The PDK used here is IHP SG13G2 with a modified .lib file: the timing, capacitance and power values were changed, while the .lef, .gds and wire RC files are unchanged. All results below are for the modified .lib, and differ from what the original PDK gives.

## src/rtl/fetch_seq_ctrl_pkg.sv

```systemverilog
// Shared types and defaults for the fetch sequencer.
// State encodings, widths and fetch latency.
package fetch_seq_ctrl_pkg;

   localparam int PC_W   = 16;
   localparam int CNT_W  = 8;
   localparam int FE_LAT = 2;

   typedef enum logic [1:0] {
      S_HALT = 2'd0,
      S_RUN  = 2'd1,
      S_LOOP = 2'd2
   } state_e;

   function automatic logic [CNT_W-1:0] cnt_init(
      input logic [CNT_W-1:0] c
   );
      return (c == '0) ? CNT_W'(1) : c;
   endfunction

endpackage

```

## src/rtl/fetch_seq_ctrl_if.sv

```systemverilog
// Control/status bundle between the fetch sequencer
// and its environment (decode, fetch, loop setup).
interface fetch_seq_ctrl_if;
   import fetch_seq_ctrl_pkg::*;

   logic             start;
   logic [PC_W-1:0]  start_pc;
   logic             halt;
   logic             br_valid;
   logic [PC_W-1:0]  br_target;
   logic             loop_cfg;
   logic [PC_W-1:0]  loop_start;
   logic [PC_W-1:0]  loop_end;
   logic [CNT_W-1:0] loop_count;
   logic             Loop;
   logic [PC_W-1:0]  PC_in;
   logic             id_valid;
   logic             running;
   logic             loop_active;
   logic [CNT_W-1:0] loop_remain;

   modport master (
      input  start, start_pc, halt,
      input  br_valid, br_target,
      input  loop_cfg, loop_start,
      input  loop_end, loop_count,
      output Loop, PC_in, id_valid,
      output running, loop_active,
      output loop_remain
   );

   modport slave (
      output start, start_pc, halt,
      output br_valid, br_target,
      output loop_cfg, loop_start,
      output loop_end, loop_count,
      input  Loop, PC_in, id_valid,
      input  running, loop_active,
      input  loop_remain
   );

endinterface

```

## src/rtl/fe_valid_pipe.sv

```systemverilog
// Valid tags following fetches through the fetch pipe;
// clr squashes every slot in flight.
module fe_valid_pipe #(
   parameter int DEPTH = 2
) (
   input  logic clk,
   input  logic rst,
   input  logic clr,
   input  logic issue_i,
   output logic valid_o
);

   logic [DEPTH-1:0] v_q;
   logic [DEPTH-1:0] v_d;

   always_comb begin
      v_d    = '0;
      v_d[0] = clr ? 1'b0 : issue_i;
      for (int i = 1; i < DEPTH; i++) begin
         v_d[i] = clr ? 1'b0 : v_q[i-1];
      end
   end

   always_ff @(posedge clk or posedge rst) begin
      if (rst) v_q <= '0;
      else     v_q <= v_d;
   end

   assign valid_o = v_q[DEPTH-1];

endmodule

```

## src/rtl/fetch_seq_ctrl.sv

```systemverilog
// Fetch sequencer: PC generation, redirects, halts
// and a single zero-overhead hardware loop.
module fetch_seq_ctrl
   import fetch_seq_ctrl_pkg::*;
(
   input logic         CLOCK_50,
   input logic         reset,
   fetch_seq_ctrl_if.master bus
);

   state_e           state_q, state_d;
   logic [PC_W-1:0]  pc_q, pc_d;
   logic             loop_q;
   logic             act_q, act_d;
   logic [CNT_W-1:0] rem_q, rem_d;
   logic [PC_W-1:0]  ls_q, ls_d;
   logic [PC_W-1:0]  le_q, le_d;
   logic             clr;
   logic             issue;
   logic             cfg_ok;

   assign issue  = (state_q != S_HALT);
   assign cfg_ok = bus.loop_cfg && !act_q;

   always_comb begin
      state_d = state_q;
      pc_d    = pc_q;
      act_d   = act_q;
      rem_d   = rem_q;
      ls_d    = ls_q;
      le_d    = le_q;
      clr     = 1'b0;
      unique case (state_q)
         S_HALT: begin
            if (cfg_ok) begin
               act_d = 1'b1;
               rem_d = cnt_init(bus.loop_count);
               ls_d  = bus.loop_start;
               le_d  = bus.loop_end;
            end
            if (bus.start) begin
               state_d = (act_q || cfg_ok) ? S_LOOP : S_RUN;
               pc_d    = bus.start_pc;
            end
         end
         default: begin
            if (bus.halt) begin
               state_d = S_HALT;
               clr     = 1'b1;
               act_d   = 1'b0;
               rem_d   = '0;
            end else if (bus.br_valid) begin
               state_d = S_RUN;
               pc_d    = bus.br_target;
               clr     = 1'b1;
               act_d   = 1'b0;
               rem_d   = '0;
            end else if (state_q == S_LOOP
                         && pc_q == le_q) begin
               // last body slot: rewind or fall through
               if (rem_q > CNT_W'(1)) begin
                  pc_d  = ls_q;
                  rem_d = rem_q - CNT_W'(1);
               end else begin
                  pc_d    = le_q + PC_W'(1);
                  rem_d   = '0;
                  act_d   = 1'b0;
                  state_d = S_RUN;
               end
            end else begin
               pc_d = pc_q + PC_W'(1);
               if (state_q == S_RUN && cfg_ok) begin
                  state_d = S_LOOP;
                  act_d   = 1'b1;
                  rem_d   = cnt_init(bus.loop_count);
                  ls_d    = bus.loop_start;
                  le_d    = bus.loop_end;
               end
            end
         end
      endcase
   end

   always_ff @(posedge CLOCK_50 or posedge reset) begin
      if (reset) begin
         state_q <= S_HALT;
         pc_q    <= '0;
         loop_q  <= 1'b0;
         act_q   <= 1'b0;
         rem_q   <= '0;
         ls_q    <= '0;
         le_q    <= '0;
      end else begin
         state_q <= state_d;
         pc_q    <= pc_d;
         loop_q  <= 1'b1;
         act_q   <= act_d;
         rem_q   <= rem_d;
         ls_q    <= ls_d;
         le_q    <= le_d;
      end
   end

   fe_valid_pipe #(
      .DEPTH (FE_LAT)
   ) u_vpipe (
      .clk     (CLOCK_50),
      .rst     (reset),
      .clr     (clr),
      .issue_i (issue),
      .valid_o (bus.id_valid)
   );

   assign bus.Loop        = loop_q;
   assign bus.PC_in       = pc_q;
   assign bus.running     = issue;
   assign bus.loop_active = act_q;
   assign bus.loop_remain = rem_q;

endmodule

```

## src/flat_wrapper.sv

```systemverilog
// flat-port wrapper written by rule: the top's interface ports become plain ports
module fetch_seq_ctrl_flat import fetch_seq_ctrl_pkg::*;
  (CLOCK_50, reset, bus_start, bus_start_pc, bus_halt, bus_br_valid, bus_br_target, bus_loop_cfg, bus_loop_start, bus_loop_end, bus_loop_count, bus_Loop, bus_PC_in, bus_id_valid, bus_running, bus_loop_active, bus_loop_remain);
  fetch_seq_ctrl_if bus_i ();
  input logic CLOCK_50;
  input logic reset;
  input wire logic [$bits(bus_i.start)-1:0] bus_start;
  input wire logic [$bits(bus_i.start_pc)-1:0] bus_start_pc;
  input wire logic [$bits(bus_i.halt)-1:0] bus_halt;
  input wire logic [$bits(bus_i.br_valid)-1:0] bus_br_valid;
  input wire logic [$bits(bus_i.br_target)-1:0] bus_br_target;
  input wire logic [$bits(bus_i.loop_cfg)-1:0] bus_loop_cfg;
  input wire logic [$bits(bus_i.loop_start)-1:0] bus_loop_start;
  input wire logic [$bits(bus_i.loop_end)-1:0] bus_loop_end;
  input wire logic [$bits(bus_i.loop_count)-1:0] bus_loop_count;
  output wire logic [$bits(bus_i.Loop)-1:0] bus_Loop;
  output wire logic [$bits(bus_i.PC_in)-1:0] bus_PC_in;
  output wire logic [$bits(bus_i.id_valid)-1:0] bus_id_valid;
  output wire logic [$bits(bus_i.running)-1:0] bus_running;
  output wire logic [$bits(bus_i.loop_active)-1:0] bus_loop_active;
  output wire logic [$bits(bus_i.loop_remain)-1:0] bus_loop_remain;
  assign bus_i.start = bus_start;
  assign bus_i.start_pc = bus_start_pc;
  assign bus_i.halt = bus_halt;
  assign bus_i.br_valid = bus_br_valid;
  assign bus_i.br_target = bus_br_target;
  assign bus_i.loop_cfg = bus_loop_cfg;
  assign bus_i.loop_start = bus_loop_start;
  assign bus_i.loop_end = bus_loop_end;
  assign bus_i.loop_count = bus_loop_count;
  assign bus_Loop = bus_i.Loop;
  assign bus_PC_in = bus_i.PC_in;
  assign bus_id_valid = bus_i.id_valid;
  assign bus_running = bus_i.running;
  assign bus_loop_active = bus_i.loop_active;
  assign bus_loop_remain = bus_i.loop_remain;
  fetch_seq_ctrl u_core (.CLOCK_50(CLOCK_50), .reset(reset), .bus(bus_i));
endmodule
```

## config.mk

```make
export PLATFORM = ihp-sg13g2
export DESIGN_NAME = fetch_seq_ctrl_flat
export DESIGN_NICKNAME = d
export VERILOG_FILES = /design/src/rtl/fetch_seq_ctrl_pkg.sv /design/src/rtl/fetch_seq_ctrl_if.sv /design/src/rtl/fe_valid_pipe.sv /design/src/rtl/fetch_seq_ctrl.sv /design/src/flat_wrapper.sv
export SDC_FILE = /design/constraint.sdc
export NUM_CORES = 1
export LEC_CHECK = 0
export BUFFER_PORTS_ARGS = -buffer_cell sg13g2_buf_2
export CAP_MARGIN = 20
export CORE_MARGIN = 20
export CORE_UTILIZATION = 35
export CTS_CLUSTER_DIAMETER = 50
export DETAILED_ROUTE_END_ITERATION = 7
export LIB_FILES = /design/modified/sg13g2_stdcell_typ_1p20V_25C.lib
export SYNTH_ARGS = -nofsm -noshare
export SYNTH_HDL_FRONTEND = slang
export SYNTH_HIERARCHICAL = 1
export SYNTH_SLANG_ARGS = --single-unit
```

## constraint.sdc

```tcl
create_clock -name CLOCK_50 -period 3 [get_ports CLOCK_50]
set_input_delay 0.6 -clock CLOCK_50 [delete_from_list [all_inputs] [get_ports CLOCK_50]]
set_output_delay 0.6 -clock CLOCK_50 [all_outputs]
set_load 0.005 [all_outputs]
```

## ihp-sg13g2_excerpts/config.mk

```make
# Some lines of ihp-sg13g2/config.mk
# A value set with ?= is a default, which the design's own settings replace.
export DONT_USE_CELLS += \
sg13g2_lgcp_1 \
sg13g2_sighold \
sg13g2_slgcp_1 \
sg13g2_dfrbp_2
export CORE_MARGIN ?= 17.5
export PLACE_DENSITY ?= 0.65
export MIN_ROUTING_LAYER    ?= Metal2
export MAX_ROUTING_LAYER    ?= Metal5
```

## ihp-sg13g2_excerpts/tech.lef

```lef
# Some lines of ihp-sg13g2/lef/sg13g2_tech.lef
LAYER Metal1
  TYPE ROUTING ;
  DIRECTION HORIZONTAL ;
  PITCH 0.42 ;
  WIDTH 0.16 ;
END Metal1
LAYER Metal2
  TYPE ROUTING ;
  DIRECTION VERTICAL ;
  PITCH 0.48 ;
  WIDTH 0.20 ;
END Metal2
LAYER Metal3
  TYPE ROUTING ;
  DIRECTION HORIZONTAL ;
  PITCH 0.42 ;
  WIDTH 0.20 ;
END Metal3
LAYER Metal4
  TYPE ROUTING ;
  DIRECTION VERTICAL ;
  PITCH 0.48 ;
  WIDTH 0.20 ;
END Metal4
LAYER Metal5
  TYPE ROUTING ;
  DIRECTION HORIZONTAL ;
  PITCH 0.42 ;
  WIDTH 0.20 ;
END Metal5
# Some lines of ihp-sg13g2/lef/sg13g2_stdcell.lef
SITE CoreSite
  CLASS CORE ;
  SIZE 0.48 BY 3.78 ;
END CoreSite
```

## ihp-sg13g2_excerpts/setRC.tcl

```tcl
# Some lines of ihp-sg13g2/setRC.tcl
# Resistance in kohm and capacitance in pF, per um of wire. Final timing uses extracted values instead.
set_layer_rc -layer Metal2 -resistance 2.53519E-03 -capacitance 1.69121E-04
set_layer_rc -layer Metal3 -resistance 1.54329E-03 -capacitance 1.82832E-04
set_layer_rc -layer Metal4 -resistance 6.31424E-04 -capacitance 1.66454E-04
set_layer_rc -layer Metal5 -resistance 6.84051E-04 -capacitance 8.57431E-05
set_wire_rc -signal -resistance 2.07259E-03 -capacitance 1.73072E-04
set_wire_rc -clock -resistance 2.48603E-03 -capacitance 1.44812E-04
```

## ihp-sg13g2_excerpts/modified/cells.lib

```liberty
/* modified .lib (not the original values) */
/* An excerpt, not the whole library; the values are the modified ones that the flow read. It holds,
   for a selection of cell families, the type with the most instances after synthesis of the first
   run. It also covers part of the worst setup path after layout of the first run. Delay tables are
   given for some arcs of that path, cut to the rows and columns near its slews and loads. Where
   several tables fit an arc's edges, the slowest sets its delay; tables that set no delay on this
   path are left out. The other tables are samples, cut to their first index points. Other cells,
   attributes and tables are omitted. */
/* /design/modified/sg13g2_stdcell_typ_1p20V_25C.lib (modified) */
library (sg13g2_stdcell_typ_1p20V_25C) {
  delay_model : table_lookup;
  capacitive_load_unit (1,pf);
  leakage_power_unit : "1pW";
  time_unit : "1ns";
  voltage_unit : "1V";
  input_threshold_pct_fall : 50;
  input_threshold_pct_rise : 50;
  nom_voltage : 1.2;
  output_threshold_pct_fall : 50;
  output_threshold_pct_rise : 50;
  slew_lower_threshold_pct_fall : 20;
  slew_lower_threshold_pct_rise : 20;
  slew_upper_threshold_pct_fall : 80;
  slew_upper_threshold_pct_rise : 80;
  power_lut_template (POWER_7x7ds1) {
    variable_1 : input_transition_time;
    variable_2 : total_output_net_capacitance;
  }
  lu_table_template (TIMING_DELAY_7x7ds1) {
    variable_1 : input_net_transition;
    variable_2 : total_output_net_capacitance;
  }
  power_lut_template (passive_POWER_7x1ds1) {
    variable_1 : input_transition_time;
  }
  cell (sg13g2_a21oi_1) {
    area : 9.072;
    cell_leakage_power : 177.439;
    pin (Y) {
      direction : "output";
      function : "!((A1*A2)+B1)";
      timing () {
        related_pin : "A2";
        timing_sense : negative_unate;
        timing_type : combinational;
        cell_rise (TIMING_DELAY_7x7ds1) {
          index_1 ("0.0186, 0.0966");
          index_2 ("0.001, 0.0234, 0.039");
          values ( \
            "0.0923084, 0.313238, 0.465021", \
            "0.139649, 0.36899, 0.52101" \
          );
        }
      }
    }
    pin (A1) {
      direction : "input";
      capacitance : 0.00271253;
    }
    pin (A2) {
      direction : "input";
      capacitance : 0.00274454;
    }
    pin (B1) {
      direction : "input";
      capacitance : 0.00259046;
    }
  }
  cell (sg13g2_and3_1) {
    area : 12.7008;
    cell_leakage_power : 243.459;
    pin (X) {
      direction : "output";
      function : "(A*B*C)";
      timing () {
        related_pin : "A";
        timing_sense : positive_unate;
        timing_type : combinational;
        cell_rise (TIMING_DELAY_7x7ds1) {
          index_1 ("0.0186, 0.0966");
          index_2 ("0.001, 0.0234, 0.039");
          values ( \
            "0.140245, 0.258192, 0.326775", \
            "0.189852, 0.308596, 0.377628" \
          );
        }
      }
    }
    pin (A) {
      direction : "input";
      capacitance : 0.00213;
    }
    pin (B) {
      direction : "input";
      capacitance : 0.0021121;
    }
    pin (C) {
      direction : "input";
      capacitance : 0.00211888;
    }
  }
  cell (sg13g2_buf_1) {
    area : 7.2576;
    cell_leakage_power : 105.904;
    pin (X) {
      direction : "output";
      function : "A";
      timing () {
        related_pin : "A";
        timing_sense : positive_unate;
        timing_type : combinational;
        cell_rise (TIMING_DELAY_7x7ds1) {
          index_1 ("0.0966, 0.174, 0.3294");
          index_2 ("0.001, 0.0234, 0.039, 0.0648");
          values ( \
            "0.104548, 0.188027, 0.243023, 0.333509", \
            "0.130773, 0.215182, 0.270072, 0.360712", \
            "0.167464, 0.255407, 0.310194, 0.400424" \
          );
        }
      }
    }
    pin (A) {
      direction : "input";
      capacitance : 0.00271607;
    }
  }
  cell (sg13g2_dfrbpq_1) {
    area : 48.9888;
    cell_leakage_power : 500.306;
    pin (Q) {
      direction : "output";
      function : "IQ";
      timing () {
        related_pin : "CLK";
        timing_sense : non_unate;
        timing_type : rising_edge;
        cell_rise (TIMING_DELAY_7x7ds1) {
          index_1 ("0.0186, 0.0966, 0.174");
          index_2 ("0.0234, 0.039");
          values ( \
            "0.225987, 0.270169", \
            "0.264896, 0.309197", \
            "0.290955, 0.335244" \
          );
        }
      }
    }
    pin (CLK) {
      direction : "input";
      capacitance : 0.00329592;
      internal_power () {
        rise_power (passive_POWER_7x1ds1) {
          index_1 ("0.0186, 0.0966");
          values ( \
            "0.0167911, 0.016204" \
          );
        }
      }
    }
    pin (D) {
      direction : "input";
      capacitance : 0.00168935;
    }
    pin (RESET_B) {
      direction : "input";
      capacitance : 0.00605313;
    }
    ff (IQ,IQN) {
      clear : "RESET_B'";
      clocked_on : "CLK";
      next_state : "D";
    }
  }
  cell (sg13g2_inv_1) {
    area : 5.4432;
    cell_leakage_power : 55.4428;
    pin (Y) {
      direction : "output";
      function : "!(A)";
      timing () {
        related_pin : "A";
        timing_sense : negative_unate;
        timing_type : combinational;
        cell_rise (TIMING_DELAY_7x7ds1) {
          index_1 ("0.0186, 0.0966");
          index_2 ("0.001, 0.0234, 0.039");
          values ( \
            "0.0285849, 0.118007, 0.17811", \
            "0.0553684, 0.177057, 0.239555" \
          );
        }
      }
    }
    pin (A) {
      direction : "input";
      capacitance : 0.00326889;
    }
  }
  cell (sg13g2_mux2_1) {
    area : 18.144;
    cell_leakage_power : 231.559;
    pin (X) {
      direction : "output";
      function : "(!S*A0)+(S*A1)";
      internal_power () {
        related_pin : "S";
        rise_power (POWER_7x7ds1) {
          index_1 ("0.0186, 0.0966");
          index_2 ("0.001, 0.0234");
          values ( \
            "0.0127982, 0.0133349", \
            "0.0126695, 0.0131789" \
          );
        }
      }
    }
    pin (A0) {
      direction : "input";
      capacitance : 0.0035313;
    }
    pin (A1) {
      direction : "input";
      capacitance : 0.00366345;
    }
    pin (S) {
      direction : "input";
      capacitance : 0.00641389;
    }
  }
  cell (sg13g2_mux2_2) {
    area : 19.9584;
    pin (X) {
      direction : "output";
      function : "(!S*A0)+(S*A1)";
      timing () {
        related_pin : "S";
        timing_sense : negative_unate;
        timing_type : combinational;
        when : "(A0 * !A1)";
        cell_fall (TIMING_DELAY_7x7ds1) {
          index_1 ("0.174, 0.3294");
          index_2 ("0.001, 0.0468");
          values ( \
            "0.349837, 0.47804", \
            "0.399784, 0.527915" \
          );
        }
      }
    }
    pin (A0) {
      direction : "input";
      capacitance : 0.00352054;
    }
    pin (A1) {
      direction : "input";
      capacitance : 0.00365159;
    }
    pin (S) {
      direction : "input";
      capacitance : 0.00640357;
    }
  }
  cell (sg13g2_nand2_1) {
    area : 7.2576;
    cell_leakage_power : 149.492;
    pin (Y) {
      direction : "output";
      function : "!(A*B)";
    }
    pin (A) {
      direction : "input";
      capacitance : 0.00274163;
    }
    pin (B) {
      direction : "input";
      capacitance : 0.00282921;
    }
  }
  cell (sg13g2_nand3_1) {
    area : 9.072;
    pin (Y) {
      direction : "output";
      function : "!(A*B*C)";
      timing () {
        related_pin : "B";
        timing_sense : negative_unate;
        timing_type : combinational;
        cell_fall (TIMING_DELAY_7x7ds1) {
          index_1 ("0.174, 0.3294");
          index_2 ("0.0234, 0.039");
          values ( \
            "0.356455, 0.489598", \
            "0.431938, 0.575418" \
          );
        }
      }
    }
    pin (A) {
      direction : "input";
      capacitance : 0.00273578;
    }
    pin (B) {
      direction : "input";
      capacitance : 0.00285902;
    }
    pin (C) {
      direction : "input";
      capacitance : 0.00283021;
    }
  }
  cell (sg13g2_nor2_1) {
    area : 7.2576;
    cell_leakage_power : 92.8743;
    pin (Y) {
      direction : "output";
      function : "!(A+B)";
    }
    pin (A) {
      direction : "input";
      capacitance : 0.00334475;
    }
    pin (B) {
      direction : "input";
      capacitance : 0.00321097;
    }
  }
  cell (sg13g2_nor4_2) {
    area : 21.7728;
    pin (Y) {
      direction : "output";
      function : "!(A+B+C+D)";
      timing () {
        related_pin : "D";
        timing_sense : negative_unate;
        timing_type : combinational;
        cell_rise (TIMING_DELAY_7x7ds1) {
          index_1 ("0.0186, 0.0966, 0.174");
          index_2 ("0.001, 0.0468");
          values ( \
            "0.0597753, 0.326317", \
            "0.0830757, 0.35091", \
            "0.100234, 0.377123" \
          );
        }
      }
    }
    pin (A) {
      direction : "input";
      capacitance : 0.00633477;
    }
    pin (B) {
      direction : "input";
      capacitance : 0.00628888;
    }
    pin (C) {
      direction : "input";
      capacitance : 0.00623927;
    }
    pin (D) {
      direction : "input";
      capacitance : 0.00608737;
    }
  }
  cell (sg13g2_o21ai_1) {
    area : 9.072;
    cell_leakage_power : 158.3;
    pin (Y) {
      direction : "output";
      function : "!((A1+A2)*B1)";
      timing () {
        related_pin : "A1";
        timing_sense : negative_unate;
        timing_type : combinational;
        cell_rise (TIMING_DELAY_7x7ds1) {
          index_1 ("0.0186, 0.0966, 0.174");
          index_2 ("0.001, 0.0234");
          values ( \
            "0.0875624, 0.292951", \
            "0.124906, 0.335402", \
            "0.149188, 0.371732" \
          );
        }
      }
      internal_power () {
        related_pin : "B1";
        rise_power (POWER_7x7ds1) {
          index_1 ("0.0186, 0.0966, 0.174");
          index_2 ("0.001, 0.0234, 0.039");
          values ( \
            "0.00208863, 0.002722, 0.0027126", \
            "0.00189948, 0.00243091, 0.00247898", \
            "0.00208235, 0.00225251, 0.00242068" \
          );
        }
      }
    }
    pin (A1) {
      direction : "input";
      capacitance : 0.00357384;
    }
    pin (A2) {
      direction : "input";
      capacitance : 0.00354104;
    }
    pin (B1) {
      direction : "input";
      capacitance : 0.00340221;
    }
  }
  cell (sg13g2_or4_1) {
    area : 14.5152;
    cell_leakage_power : 186.163;
    pin (X) {
      direction : "output";
      function : "(A+B+C+D)";
      timing () {
        related_pin : "A";
        timing_sense : positive_unate;
        timing_type : combinational;
        cell_rise (TIMING_DELAY_7x7ds1) {
          index_1 ("0.0186, 0.0966, 0.174");
          index_2 ("0.001, 0.0234");
          values ( \
            "0.089166, 0.181092", \
            "0.146032, 0.237756", \
            "0.185327, 0.278681" \
          );
        }
      }
    }
    pin (A) {
      direction : "input";
      capacitance : 0.0024067;
    }
    pin (B) {
      direction : "input";
      capacitance : 0.00232235;
    }
    pin (C) {
      direction : "input";
      capacitance : 0.00229188;
    }
    pin (D) {
      direction : "input";
      capacitance : 0.00221553;
    }
  }
  cell (sg13g2_tiehi) {
    area : 7.2576;
    cell_leakage_power : 55.1628;
    pin (L_HI) {
      direction : "output";
      function : "1";
    }
  }
  cell (sg13g2_xor2_1) {
    area : 14.5152;
    cell_leakage_power : 293.859;
    pin (X) {
      direction : "output";
      function : "(A^B)";
      timing () {
        related_pin : "B";
        timing_sense : non_unate;
        timing_type : combinational;
        cell_fall (TIMING_DELAY_7x7ds1) {
          index_1 ("0.0966, 0.174, 0.3294");
          index_2 ("0.001, 0.0234");
          values ( \
            "0.086884, 0.223685", \
            "0.110164, 0.270782", \
            "0.142319, 0.345088" \
          );
        }
      }
    }
    pin (A) {
      direction : "input";
      capacitance : 0.00729649;
    }
    pin (B) {
      direction : "input";
      capacitance : 0.00652222;
    }
  }
}
```

# results with the modified .lib
======== After elaboration in Yosys (flattened, before gate mapping) ========
Index checks and enable logic that the tools add are counted.
storage, ports and cells
  bits in registers ....................... 62
  input port bits ......................... 78
  output and inout bits ................... 28
  logic and storage cells ................. 82
operators by class
  $add $sub $neg .......................... 3
  order comparisons ....................... 1
  eq/ne operators ......................... 9
  mux-type cells .......................... 46
  reduce and logical (&&, ||, !) cells .... 15
operators with widths
  cell                   count
  $mux 16                18
  $mux 8                 8
  $add 16x1->16 const B  2
  $eq 16x16->1           1
  $mux 2                 8
  $mux 1                 12
  $gt 8x1->1 const B     1
  $logic_not 8->1        1
  $sub 8x1->8 const B    1
  $ne 2x1->1 const B     3
  $reduce_and 3->1       2
  $ne 5x5->1 const B     1
  $reduce_and 5->1       1
  $reduce_bool 5->1      1
  $ne 2x2->1 const B     2
  $reduce_and 2->1       2
  $reduce_bool 2->1      2
  $logic_and 1x1->1      3
  $eq 2x1->1 const B     1
  $eq 2x2->1 const B     1
  $logic_not 2->1        1
  $logic_not 1->1        1
  $logic_or 1x1->1       1

======== Longest topological paths before layout ========
Gate-level depths: netlist of the first run.
  depth in word-level cells ............... 8
  depth in mapped cells ................... 9
  depth with buffers taken out ............ 7

======== Cells and area by module ========
Netlist of the first run, hierarchy kept.
modules (own cells, without submodules)
  module          instances  cells each  area each (um^2)  seq. area each (um^2)
  fetch_seq_ctrl  1          480         7496.8            2939.3
  fe_valid_pipe   1          5           121.6             98.0

======== Worst setup path after synthesis of the first run ========
OpenSTA, ideal clock, no wires.
  path type ............................... input-to-reg
  start ................................... input port bus_br_valid
  end ..................................... register u_core.le_q[11]
  library setup time ...................... 132 ps
  arrival time ............................ 1814 ps
  required time ........................... 2868 ps
  slack ................................... 1054 ps
  cell stages on the path ................. 6
  buffers on the path ..................... 3
  cells stage by stage .................... buf_1 or2_1 a21oi_1 buf_1 buf_2 mux2_1
between the ends
  cells in the longest elaborated chain, start to end .. 2
RTL lines
  element                            RTL line               source
  start: declaration                 flat_wrapper.sv:10     input wire logic [$bits(bus_i.br_valid)-1:0] bus_br_valid;
  $ne 2x1->1 (no source line)        -
  $reduce_and 5->1 (no source line)  -
  end signal: assignment             fetch_seq_ctrl.sv:100  le_q <= le_d;
  end: declaration                   fetch_seq_ctrl.sv:17   logic [PC_W-1:0] le_q, le_d;
Every way passes these cells.
A chain may end at the register's enable or synchronous reset.

======== Final worst setup path of the first run ========
  start ................................... register u_core.pc_q[0] (netlist: u_core/bus.PC_in[0])
  end ..................................... register u_core.pc_q[5] (netlist: u_core/bus.PC_in[5])
between the ends
  cells in the longest elaborated chain, start to end .. 6
  elaborated cells on any way between the ends .. 7
  classes of those cells .................. 1 x add/sub; 1 x eq/ne; 4 x mux; 1 x reduce/logical
RTL lines
  element                                                                RTL line              source
  start: declaration                                                     fetch_seq_ctrl.sv:12  logic [PC_W-1:0] pc_q, pc_d;
  start signal: assignment                                               fetch_seq_ctrl.sv:95  pc_q <= pc_d;
  parallel branches: the longest is 2 deep, another holds $add 16x1->16  -
  $mux 16 *                                                              fetch_seq_ctrl.sv:58  end else if (state_q == S_LOOP
  $mux 16 *                                                              fetch_seq_ctrl.sv:52  end else if (bus.br_valid) begin
  $mux 16 *                                                              fetch_seq_ctrl.sv:47  if (bus.halt) begin
  $mux 16 *                                                              fetch_seq_ctrl.sv:33  unique case (state_q)
Mark *: on every way between the ends. The select of a mux whose other input is x is not followed.

======== Cells and area after synthesis of the first run, for the excerpt's cell types ========
instances and area
  cell type                      count  area (um^2)
  dfrbpq_1                       62     3037.3
  nand2_1                        48     348.4
  o21ai_1                        42     381.0
  mux2_1                         35     635.0
  nand3_1                        30     272.2
  nor2_1                         25     181.4
  xor2_1                         24     348.4
  inv_1                          21     114.3
  a21oi_1                        20     181.4
  buf_1                          13     94.3
  and3_1                         11     139.7
  mux2_2                         6      119.8
  nor4_2                         3      65.3
  or4_1                          3      43.5
  tiehi                          1      7.3
  types not in the excerpt (22)  141    1649.0
  all cells                      485    7618.4

======== Worst setup path after layout of the first run, arc by arc ========
Loads are pin plus wire capacitance. Wire resistance can move a delay away from a plain table lookup.
start of the path
  path type ............................... reg-to-reg
  clock arrival at the launching flip-flop .. 0.4350 ns
arcs
  cell type  arc       transitions   input wire delay (ns)  slew at the input (ns)  load capacitance (pF)  cell delay (ns)
  dfrbpq_1   CLK to Q  rise to rise  0.0000                 0.0389                  0.0298                 0.2542
  buf_1      A to X    rise to rise  0.0004                 0.1292                  0.0249                 0.2044
  xor2_1     B to X    rise to fall  0.0003                 0.1360                  0.0140                 0.1848
  nor4_2     D to Y    fall to rise  0.0001                 0.1448                  0.0141                 0.1719
  nand3_1    B to Y    rise to fall  0.0002                 0.1760                  0.0357                 0.4620
  nor2_2     B to Y    fall to rise  0.0007                 0.4377                  0.0326                 0.2556
  buf_1      A to X    rise to rise  0.0002                 0.2131                  0.0391                 0.2798
  mux2_2     S to X    rise to fall  0.0010                 0.2079                  0.0062                 0.3752
  a21oi_1    A2 to Y   fall to rise  0.0001                 0.0681                  0.0050                 0.1630
end of the path
  arrival time ............................ 2.7891 ns
  required time ........................... 3.2723 ns
  slack ................................... 0.4832 ns

# results with the modified .lib
==> impl_metrics.yaml, run 1 <==
outcome:
  status: "finished with violations"
  violations: "max-fanout violations"
timing:
  setup_tns_ns: 0
  finalClockSkew_ns: 0.02969
  rsz0062_at_grt: "false"
  drv_fanout: 1
  worst_pin_slew_ns: 0.7203
  setup_viol: 0
  drv_slew: 0
  max_slew_margin: 0.7127
  hold_viol: 0
  fin_crit_sh: 0.8389
  min_period_ns: 2.517
  fmax_mhz: 397.3
pwr:
  sw_frac_of_total: 0.2699
  ir_worst_vdd_mv: 9.903
  p_per_area_nw_per_um2: 676.4
  p_seq_frac: 0.461
  netSwitchingPower_mw: 1.697
  pwr-share-clk: 0.207
  power.internal_mw: 4.589
  leakage_nw: 780.2
  finalPower_mw: 6.287
  pwr-share-comb: 0.332
critical_path:
  worstReg2RegEnd: "u_core/bus.PC_in[5]"
  cp_max_fo: 7
  criticalPathCategory: "flip-flop to flip-flop"
  critPathLaunchType: "flip-flop"
  reg2reg_slack_ns: 0.48
  arrival_ns: 2.79
  reg2regPathDepth: 8
  r2r-start: "u_core/bus.PC_in[0]"
  cp_data_required_time_ns: 3.27
  end_kind: "flip-flop"
cts:
  cts.clk_slew.worst_paths_ns: 0.04
  cts_htree_levels: 4
  cts_hold_buf: 0
  cts_buffer_depth: 2
  cts_root_buffer: "buf_8"
  cts_sinks: 62
  cts_setup_buffers: 0
  cts_tree: "done"
  insertion_delay_ns: 0.44
  cts_buffers: 17
  cts_resized: 0
worst_hold_path:
  min_path_type: "flip-flop to flip-flop"
  hold_end: "u_core/u_vpipe/v_q[1]"
  whs_path_depth: 1
  min_from: "u_core/u_vpipe/v_q[0]"
drt:
  routedWlPerCell_um: 31.94
  drc: 0
  routed_wl_mm: 19.74
  dr.pass1.iters: 4
  detailroute.wirelength.metal3_mm: 9.279
  vias_per_cell: 6.696
  route.metal4.wl_um: 910
  wl_metal2_mm: 9.540
  vias: 4138
  drt-initial-drc-count: 279
  ant_nets: 0
floorplan:
  core_um2: 21170
  tapCellCount: 0
  top_level_ports: 106
  initial_core_util: 0.3599
  dieArea_um2: 35170
  std_cell_rows: 38
  die_w_um: 187.5
  chipHeight_um: 187.5
final_layout:
  final_layout_size_suffix_gt1_frac: 0.2265
  diodes: 0
  area_growth_pct: 22.01
  fin_util: 0.4391
  nNetsFinal: 696
grt:
  grt_overflow_total: 0
  grt_pass1_wl_mm: 29.61
  grt_pass1_vias: 4165
  gr-usage-all-layers: 0.07536
  antenna_found_initial: 0
  grt_max_degree: 17
place:
  post-dp-hpwl_mm: 16.31
  gp_congestion: 0.5653
  port_buffers: 105
synthesis:
  synth.top_cell.area_share: 0.3987
  synthTopCellsByArea: "dfrbpq_1, mux2_1, o21ai_1"
  synth.distinct_cells: 37
  avgSynthCellArea_um2: 15.71
  synth.most_common_cell: "dfrbpq_1"
  synth_seq_cells: 62
  synth_commonest_cells: "dfrbpq_1, nand2_1, o21ai_1"
  netlist_instances: 485
  synth_fp_nets: 563
  yosys.area.top_type: "dfrbpq_1"
  synth_area_um2: 7619
  seq_area_frac_synth: 0.3987
  synth-main-ff-cell: "dfrbpq_1"
  ys_warn_count: 5
job:
  maxCapViolations: 0
logic make-up (layout without fill, tap and decap cells):
group / count (synthesis) / after routing / share of synthesized area
multiplexers: 41 / 41 / 0.09908
AND/OR/NAND/NOR: 201 / 201 / 0.2496
other: 1 / 1 / 0.0009526
AO/OA/AOI/OAI: 88 / 88 / 0.1171
buffers and inverters: 52 / 185 / 0.05835
XOR/XNOR: 40 / 40 / 0.07621
flip-flops: 62 / 62 / 0.3987
through the flow:
stage	cells	area, um2	hold slack [ns]	setup WS [ns]
after CTS	618	9295	0.2656	0.5301
after global placement	599	8535	0.2556	0.7627
after detailed placement	599	8535	0.2547	0.5354
after floorplan	485	7619	0.2493	0.4686
after global routing	618	9295	0.2772	0.3129
final	618	9295	0.2635	0.4832
cell type report:
class	instances	area [um2]
repair buffers	145	1246
inverters	21	114.3
tie cells	1	7.258
multi-input cells	370	4130
fillers	1315	11870
clock buffers	17	749.3
flip-flops and latches	62	3037
clock inverters	2	10.89
routing by layer:
| metal | global-route usage | part of all wire | vias up |
|---|---|---|---|
| Metal3 | 0.1246 | 0.47 | 158 |
| Metal2 | 0.1820 | 0.48 | 1952 |
| Metal1 | - | - | 2026 |
| Metal4 | 0.001387 | 0.046 | 2 |
| Metal5 | 0 | 0.00056 | - |
registers in the layout (all words and copies together), names as in the netlist:
register / flops
u_core/ls_q: 16
u_core/le_q: 16
u_core/bus.loop_active: 1
u_core/bus.PC_in: 16
u_core/u_vpipe/v_q: 2
u_core/state_q: 2
u_core/bus.Loop: 1
u_core/bus.loop_remain: 8
critical path, stage by stage (launching register included):
cell and delay [ns]:
dfrbpq_1 0.25, buf_1 0.20, xor2_1 0.18, nor4_2 0.17, nand3_1 0.46, nor2_2 0.26
buf_1 0.28, mux2_2 0.38, a21oi_1 0.16
placed cells by master, fill, tap and decap left out, types with 5 or more instances in the layout:
cell type,n
buf_2,107
inv_1,23
mux2_2,6
a22oi_1,8
a21o_1,10
nor2_1,25
nor2b_1,6
buf_16,16
mux2_1,35
xor2_1,24
xnor2_1,16
nor3_1,13
buf_1,38
o21ai_1,42
nand2b_1,12
and2_1,5
a221oi_1,7
nand3_1,30
nand2_1,48
dfrbpq_1,62
and3_1,11
nor4_1,16
nand4_1,10
a21oi_1,20
and4_1,6
worst max path at each step:
stage | from | end
floorplan | reset | u_core/bus.Loop
global placement | u_core/bus.PC_in[6] | u_core/bus.PC_in[11]
detailed placement | u_core/bus.PC_in[0] | u_core/bus.PC_in[11]
CTS | u_core/bus.PC_in[0] | u_core/bus.PC_in[5]
global route | u_core/bus.PC_in[0] | u_core/bus.PC_in[5]
finish | u_core/bus.PC_in[0] | u_core/bus.PC_in[5]
power groups by stage:
stage	Sequential [mW]	Clock, mW	Combinational (mW)
after CTS	2.90	1.32	2.07
after global placement	2.91	0	2.04
after floorplan	2.79	0	1.59
after global routing	2.94	1.36	2.25
after detailed placement	2.92	0	2.06
final	2.90	1.30	2.09
No activity file was read; power rests on OpenSTA's default activity.
==> inputs of run 2 (changes only) <==
--- a/config.mk
+++ b/config.mk
@@ -5,6 +5,7 @@
 export SDC_FILE = /design/constraint.sdc
 export NUM_CORES = 1
 export LEC_CHECK = 0
+export ABC_AREA = 1
 export BUFFER_PORTS_ARGS = -buffer_cell sg13g2_buf_2
 export CAP_MARGIN = 20
 export CORE_MARGIN = 20
==> constraint.sdc (replaced) <==
create_clock -name CLOCK_50 -period 2.3 [get_ports CLOCK_50]
set_input_delay 0.46 -clock CLOCK_50 [delete_from_list [all_inputs] [get_ports CLOCK_50]]
set_output_delay 0.46 -clock CLOCK_50 [all_outputs]
set_load 0.005 [all_outputs]
# results with the modified .lib
==> run 2 against run 1 <==
Net effect: the flow still finishes with violations (max-fanout violations); clock power increased by 32%; sequential power increased by 28%; die area increased by 1.5%; synthesized area increased by 2.0%; fmax increased by 15%; worst hold slack about the same; combinational power increased by 29%; wire length increased by 7.0%; register-to-register slack got worse by 0.38 ns; critical endpoint is now u_core/bus.PC_in[12].
==> impl_metrics.yaml, run 2 <==
final_layout:
  fill_cells: 1328
  mostFrequentLayoutCells: "buf_2, nor2_1, inv_1, buf_1, nand2_1"
  nNetsFinal: 866
  area_growth_pct: 28.59
  final_layout_size_suffix_gt1_frac: 0.2475
  final_common_cell: "buf_2"
  ff_latch_area_um2: 3057
  multi_input_area_um2: 3899
  fin_util: 0.4673
  finalNonFillerCells: 788
  diodes: 0
critical_path:
  end_kind: "flip-flop"
  cp_max_fo: 5
  r2r-start: "u_core/le_q[0]"
  crit_top_cell: "nor2_1"
  crit_end: "u_core/bus.PC_in[12]"
  cpPeakStageDelay_ns: 0.23
  criticalPathCategory: "flip-flop to flip-flop"
  critPathLaunchType: "flip-flop"
  crit_buf_inv: 3
  worstReg2RegEnd: "u_core/bus.PC_in[12]"
  cp.depth: 16
  critPathLaunch: "u_core/le_q[0]"
  crit_family: "simple AND/OR/NAND/NOR gates"
  path_cells: "nand3_1, nor3_2, nand3_1, nor4_2, nand2_2, buf_1, buf_1, nor2_1, nor2_1, nor2_1, nor2_1, nor4_1, nor3_1, nor2b_1, nor2b_1, inv_1"
  reg2regPathDepth: 16
  reg2reg_slack_ns: 0.11
  slowest_stage: "dfrbpq_2"
  cp_data_required_time_ns: 2.60
  arrival_ns: 2.49
worst_hold_path:
  min_path_type: "input pin to flip-flop"
cts:
  cts_tree: "done"
  cts_hold_buf: 0
  cts_buffers: 17
  cts_sinks: 62
  cts_root_buffer: "buf_8"
  insertion_delay_ns: 0.42
  cts_htree_levels: 4
  cts_buffer_depth: 2
  cts.clk_slew.worst_paths_ns: 0.04
pwr:
  power.internal_mw: 5.978
  p_seq_frac: 0.457
  p_per_area_nw_per_um2: 813.9
  netSwitchingPower_mw: 2.151
  sw_frac_of_total: 0.2646
  leakage_nw: 744.4
  pwr-share-comb: 0.332
  ir_worst_vdd_mv: 8.974
  pwr-share-clk: 0.210
grt:
  metal2_usage: 0.1936
  grt_pass1_vias: 4642
  grt_max_degree: 17
  grt_overflow_total: 0
  top_usage_layer: "Metal2"
  grtUsagemetal3: 0.1268
  gr-usage-all-layers: 0.07835
  grt_pass1_wl_mm: 31.46
  antenna_found_initial: 0
  use_metal4: 0.0004973
job:
  maxCapViolations: 0
synthesis:
  synth.top_cell.area_share: 0.3910
  synth_area_um2: 7767
  synth_seq_cells: 62
  netlist_instances: 604
  synth_commonest_cells: "nor2_1, inv_1, dfrbpq_1"
  ys_warn_count: 5
  synthTopCellsByArea: "dfrbpq_1, nor2_1, inv_1"
  synth.distinct_cells: 31
  avgSynthCellArea_um2: 12.86
  synth_fp_nets: 682
  synth-main-ff-cell: "dfrbpq_1"
  yosys.area.top_type: "dfrbpq_1"
  synth.most_common_cell: "nor2_1"
  seq_area_frac_synth: 0.3910
floorplan:
  chipHeight_um: 189.0
  dieArea_um2: 35710
  initial_core_util: 0.3634
  die_w_um: 189.0
  std_cell_rows: 38
  top_level_ports: 106
  core_um2: 21370
  tapCellCount: 0
drt:
  ant_nets: 0
  drt-initial-drc-count: 294
  vias_per_cell: 5.921
  routedWlPerCell_um: 26.81
  dr.pass1.iters: 4
  vias: 4666
  drc: 0
  routed_wl_mm: 21.13
timing:
  finalClockSkew_ns: 0.006802
  min_period_ns: 2.192
  hold_viol: 0
  worst_pin_slew_ns: 0.5519
  fmax_mhz: 456.2
  setup_viol: 0
  rsz0062_at_grt: "true"
  fin_crit_sh: 0.9530
  max_slew_margin: 0.7799
  drv_slew: 0
  drv_fanout: 1
place:
  placed_cells: 746
  gp_congestion: 0.5672
  port_buffers: 105
  post-dp-hpwl_mm: 17.35
outcome:
  status: "finished with violations"
  violations: "max-fanout violations"
## run 2: changes by cell type after synthesis, moves of 10 or more
| cell | previous run | this run |
|---|---|---|
| a21o_1 | 10 | 0 |
| a21oi_1 | 20 | 38 |
| inv_1 | 21 | 95 |
| mux2_1 | 35 | 15 |
| nand2_1 | 48 | 60 |
| nand2b_1 | 12 | 1 |
| nand3_1 | 30 | 12 |
| nor2_1 | 25 | 101 |
| nor2b_1 | 6 | 39 |
| nor3_1 | 13 | 48 |
| o21ai_1 | 42 | 31 |
| xor2_1 | 24 | 4 |
## run 2: worst reg2reg max path, stage by stage (launching register included)
cell	delay, ns
dfrbpq_2	0.23
nand3_1	0.22
nor3_2	0.18
nand3_1	0.23
nor4_2	0.21
nand2_2	0.14
buf_1	0.13
buf_1	0.09
nor2_1	0.08
nor2_1	0.05
nor2_1	0.09
nor2_1	0.05
nor4_1	0.15
nor3_1	0.06
nor2b_1	0.07
nor2b_1	0.04
inv_1	0.04
## run 2: how the worst min path moves through the flow
stage | slack, ns | start | to | cells past startpoint
final | 0.26 | bus_loop_end[9] | u_core/le_q[9] | 3
after floorplan | 0.26 | u_core/u_vpipe/v_q[0] | u_core/u_vpipe/v_q[1] | 2
after global placement | 0.27 | u_core/u_vpipe/v_q[0] | u_core/u_vpipe/v_q[1] | 2
after global routing | 0.24 | bus_loop_end[9] | u_core/le_q[9] | 3
after detailed placement | 0.27 | u_core/u_vpipe/v_q[0] | u_core/u_vpipe/v_q[1] | 2
after CTS | 0.23 | bus_loop_end[9] | u_core/le_q[9] | 3
## run 2: routing by layer
metal	vias to the layer above	routed length (um)
Metal5	-	0
Metal4	2	1011
Metal3	184	9376
Metal2	2112	10740
Metal1	2368	-
## run 2: area by class of cell
| type | count | area share |
|---|---|---|
| clock inverters | 2 | 0.001090 |
| clock buffers | 17 | 0.07502 |
| tie cells | 1 | 0.0007266 |
| multi-input cells | 415 | 0.3904 |
| flip-flops and latches | 62 | 0.3061 |
| inverters | 107 | 0.06267 |
| repair buffers | 184 | 0.1640 |
## run 2: power groups by stage
| stage | Combinational [mW] | Sequential (mW) | Clock, mW |
|---|---|---|---|
| floorplan | 1.89 | 3.60 | 0 |
| global placement | 2.58 | 3.69 | 0 |
| detailed placement | 2.60 | 3.71 | 0 |
| CTS | 2.62 | 3.69 | 1.73 |
| global route | 2.96 | 3.78 | 1.77 |
| finish | 2.70 | 3.72 | 1.71 |
## run 2: timing repair
action,CTS,global route
gates cloned,0,0
pin swaps,2,18
setup endpoints to repair,6,41
resized for setup,1,32
setup buffers,2,21
## run 2: stage by stage
stage	area [um2]	total power [mW]	TNS [ns]	hold WS, ns	setup slack [ns]
final	9988	8.129	0	0.2638	0.1081
after global routing	9988	8.504	-0.1696	0.2383	-0.06712
after CTS	9725	8.036	0	0.2344	0.005597
after detailed placement	8947	6.313	0	0.2706	0.01498
after global placement	8947	6.274	0	0.2661	0.06504
after floorplan	7769	5.488	0	0.2610	0.2162
## run 2: cell families after synthesis
group | count (synthesis) | synth area share
simple gates | 309 | 0.3436
xor+xnor | 11 | 0.02056
compound gates | 80 | 0.09643
mux | 15 | 0.03504
other cells | 1 | 0.0009344
flops | 62 | 0.3910
buf+inv | 126 | 0.1124
==> inputs of run 3 (changes only) <==
--- a/config.mk
+++ b/config.mk
@@ -8,8 +8,7 @@
 export ABC_AREA = 1
 export BUFFER_PORTS_ARGS = -buffer_cell sg13g2_buf_2
 export CAP_MARGIN = 20
-export CORE_MARGIN = 20
-export CORE_UTILIZATION = 35
+export CORE_UTILIZATION = 40
 export CTS_CLUSTER_DIAMETER = 50
 export DETAILED_ROUTE_END_ITERATION = 7
 export LIB_FILES = /design/modified/sg13g2_stdcell_typ_1p20V_25C.lib
# results with the modified .lib
==> run 3 against run 2 <==
Net effect: the flow still finishes with violations (max-fanout violations); register-to-register slack hardly changed; setup slack improved by 0.0022 ns; critical path depth down 2; combinational power about the same; sequential share of layout area fell by 0.067 points; wire length fell by 2.5%; largest power group unchanged.
==> impl_metrics.yaml, run 3 (same netlist as run 2, synthesis figures left out) <==
final_layout:
  area_growth_pct: 28.57
  final_common_cell: "buf_2"
  mostFrequentLayoutCells: "buf_2, nor2_1, inv_1, buf_1, nand2_1"
  nNetsFinal: 866
  final_layout_size_suffix_gt1_frac: 0.2538
  diodes: 0
  fill_cells: 1149
  fin_util: 0.5290
cts:
  cts_buffers: 17
  cts_hold_buf: 0
  cts.clk_slew.worst_paths_ns: 0.04
  cts_htree_levels: 4
  cts_root_buffer: "buf_8"
  insertion_delay_ns: 0.42
  cts_sinks: 62
  cts_tree: "done"
  cts_buffer_depth: 2
drt:
  routed_wl_mm: 20.61
  routedWlPerCell_um: 26.15
  dr.pass1.iters: 4
  drc: 0
  wl_metal2_mm: 10.57
  route.metal4.wl_um: 995
  ant_nets: 0
  vias_per_cell: 5.970
  drt-initial-drc-count: 277
  top_layer: "Metal4"
  vias: 4704
  detailroute.wirelength.metal3_mm: 9.045
job:
  maxCapViolations: 0
critical_path:
  cp_max_fo: 8
  critPathLaunchType: "flip-flop"
  worstReg2RegEnd: "u_core/bus.loop_remain[4]"
  reg2regPathDepth: 14
  r2r-start: "u_core/bus.PC_in[1]"
  reg2reg_slack_ns: 0.11
  end_kind: "flip-flop"
  criticalPathCategory: "flip-flop to flip-flop"
  cp_data_required_time_ns: 2.59
  arrival_ns: 2.48
timing:
  finalClockSkew_ns: 0.007447
  hold_viol: 0
  fmax_mhz: 456.7
  setup_tns_ns: 0
  fin_crit_sh: 0.9521
  max_slew_margin: 0.7565
  setup_viol: 0
  drv_fanout: 1
  drv_slew: 0
  rsz0062_at_grt: "true"
  finalHoldWorstSlack_ns: 0.2537
  min_period_ns: 2.190
  worst_pin_slew_ns: 0.6107
pwr:
  ir_worst_vdd_mv: 10.38
  p_per_area_nw_per_um2: 814.4
  pwr-share-comb: 0.335
  leakage_nw: 593.3
  netSwitchingPower_mw: 2.163
  p_seq_frac: 0.454
  power.internal_mw: 5.970
  sw_frac_of_total: 0.2659
  pwr-share-clk: 0.211
floorplan:
  initial_core_util: 0.4115
  dieArea_um2: 30400
  chipHeight_um: 174.4
  top_level_ports: 106
  std_cell_rows: 36
  core_um2: 18880
  die_w_um: 174.4
  tapCellCount: 0
worst_hold_path:
  min_path_type: "input pin to flip-flop"
  whs_path_depth: 3
  hold_end: "u_core/le_q[8]"
  min_from: "bus_loop_end[8]"
grt:
  gr-usage-all-layers: 0.09100
  grt_max_degree: 17
  grt_overflow_total: 0
  grt_pass1_vias: 4616
  grt_pass1_wl_mm: 31.17
  antenna_found_initial: 0
place:
  gp_congestion: 0.5588
  post-dp-hpwl_mm: 16.60
  port_buffers: 105
outcome:
  status: "finished with violations"
  violations: "max-fanout violations"
## run 3: worst max-delay path by stage
stage,startpoint,slack (ns),end
2_1_floorplan,bus_br_valid,0.22,u_core/ls_q[11]
3_3_place_gp,u_core/le_q[0],-0.04,u_core/bus.PC_in[14]
3_5_place_dp,u_core/le_q[0],-0.08,u_core/bus.PC_in[14]
5_1_grt,u_core/bus.PC_in[1],-0.09,u_core/bus.loop_remain[4]
4_1_cts,u_core/le_q[0],-0.0008,u_core/bus.PC_in[14]
6_report,u_core/bus.PC_in[1],0.11,u_core/bus.loop_remain[4]
## run 3: repair_timing
| action | 4_1_cts | 5_1_grt |
|---|---|---|
| pin swaps | 3 | 20 |
| resized for setup | 1 | 37 |
| setup endpoints to repair | 3 | 52 |
| setup buffers | 3 | 21 |
## run 3: worst max-delay path: stages (launching register included)
cell	delay (ns)
dfrbpq_2	0.20
buf_2	0.11
buf_1	0.11
a22oi_1	0.14
inv_1	0.12
nor3_1	0.16
nand3_1	0.21
nor2_2	0.14
nor2_1	0.10
inv_2	0.08
buf_2	0.15
nor2_1	0.10
buf_2	0.18
o21ai_1	0.16
o21ai_1	0.10
## run 3: metrics by stage
stage,total power [mW],cells,instance area (um2),setup WS (ns)
floorplan,5.488,604,7769,0.2162
global route,8.510,788,9986,-0.09469
global placement,6.217,746,8896,-0.04109
CTS,8.008,768,9698,-0.0008198
detailed placement,6.267,746,8896,-0.08220
finish,8.133,788,9986,0.1103
## run 3: area by class of cell
| class | count | area, um2 | area share |
|---|---|---|---|
| Clock buffer | 17 | 749.3 | 0.07504 |
| Multi-Input combinational cell | 415 | 3950 | 0.3955 |
| Inverter | 107 | 633.2 | 0.06341 |
| Clock inverter | 2 | 10.89 | 0.001090 |
| Tie cell | 1 | 7.258 | 0.0007267 |
| Sequential cell | 62 | 3050 | 0.3054 |
| Timing Repair Buffer | 184 | 1586 | 0.1588 |
## run 3: power groups by stage
| stage | logic [mW] | clock network [mW] | registers, mW |
|---|---|---|---|
| final | 2.72 | 1.72 | 3.69 |
| after CTS | 2.59 | 1.74 | 3.68 |
| after global placement | 2.53 | 0 | 3.69 |
| after detailed placement | 2.56 | 0 | 3.70 |
| after floorplan | 1.89 | 0 | 3.60 |
| after global routing | 2.98 | 1.78 | 3.75 |
## run 3: routing by layer
metal / vias to the layer above / track usage
Metal1: 2374 / -
Metal5: - / 0
Metal4: 0 / 0.0002974
Metal2: 2139 / 0.2290
Metal3: 191 / 0.1443
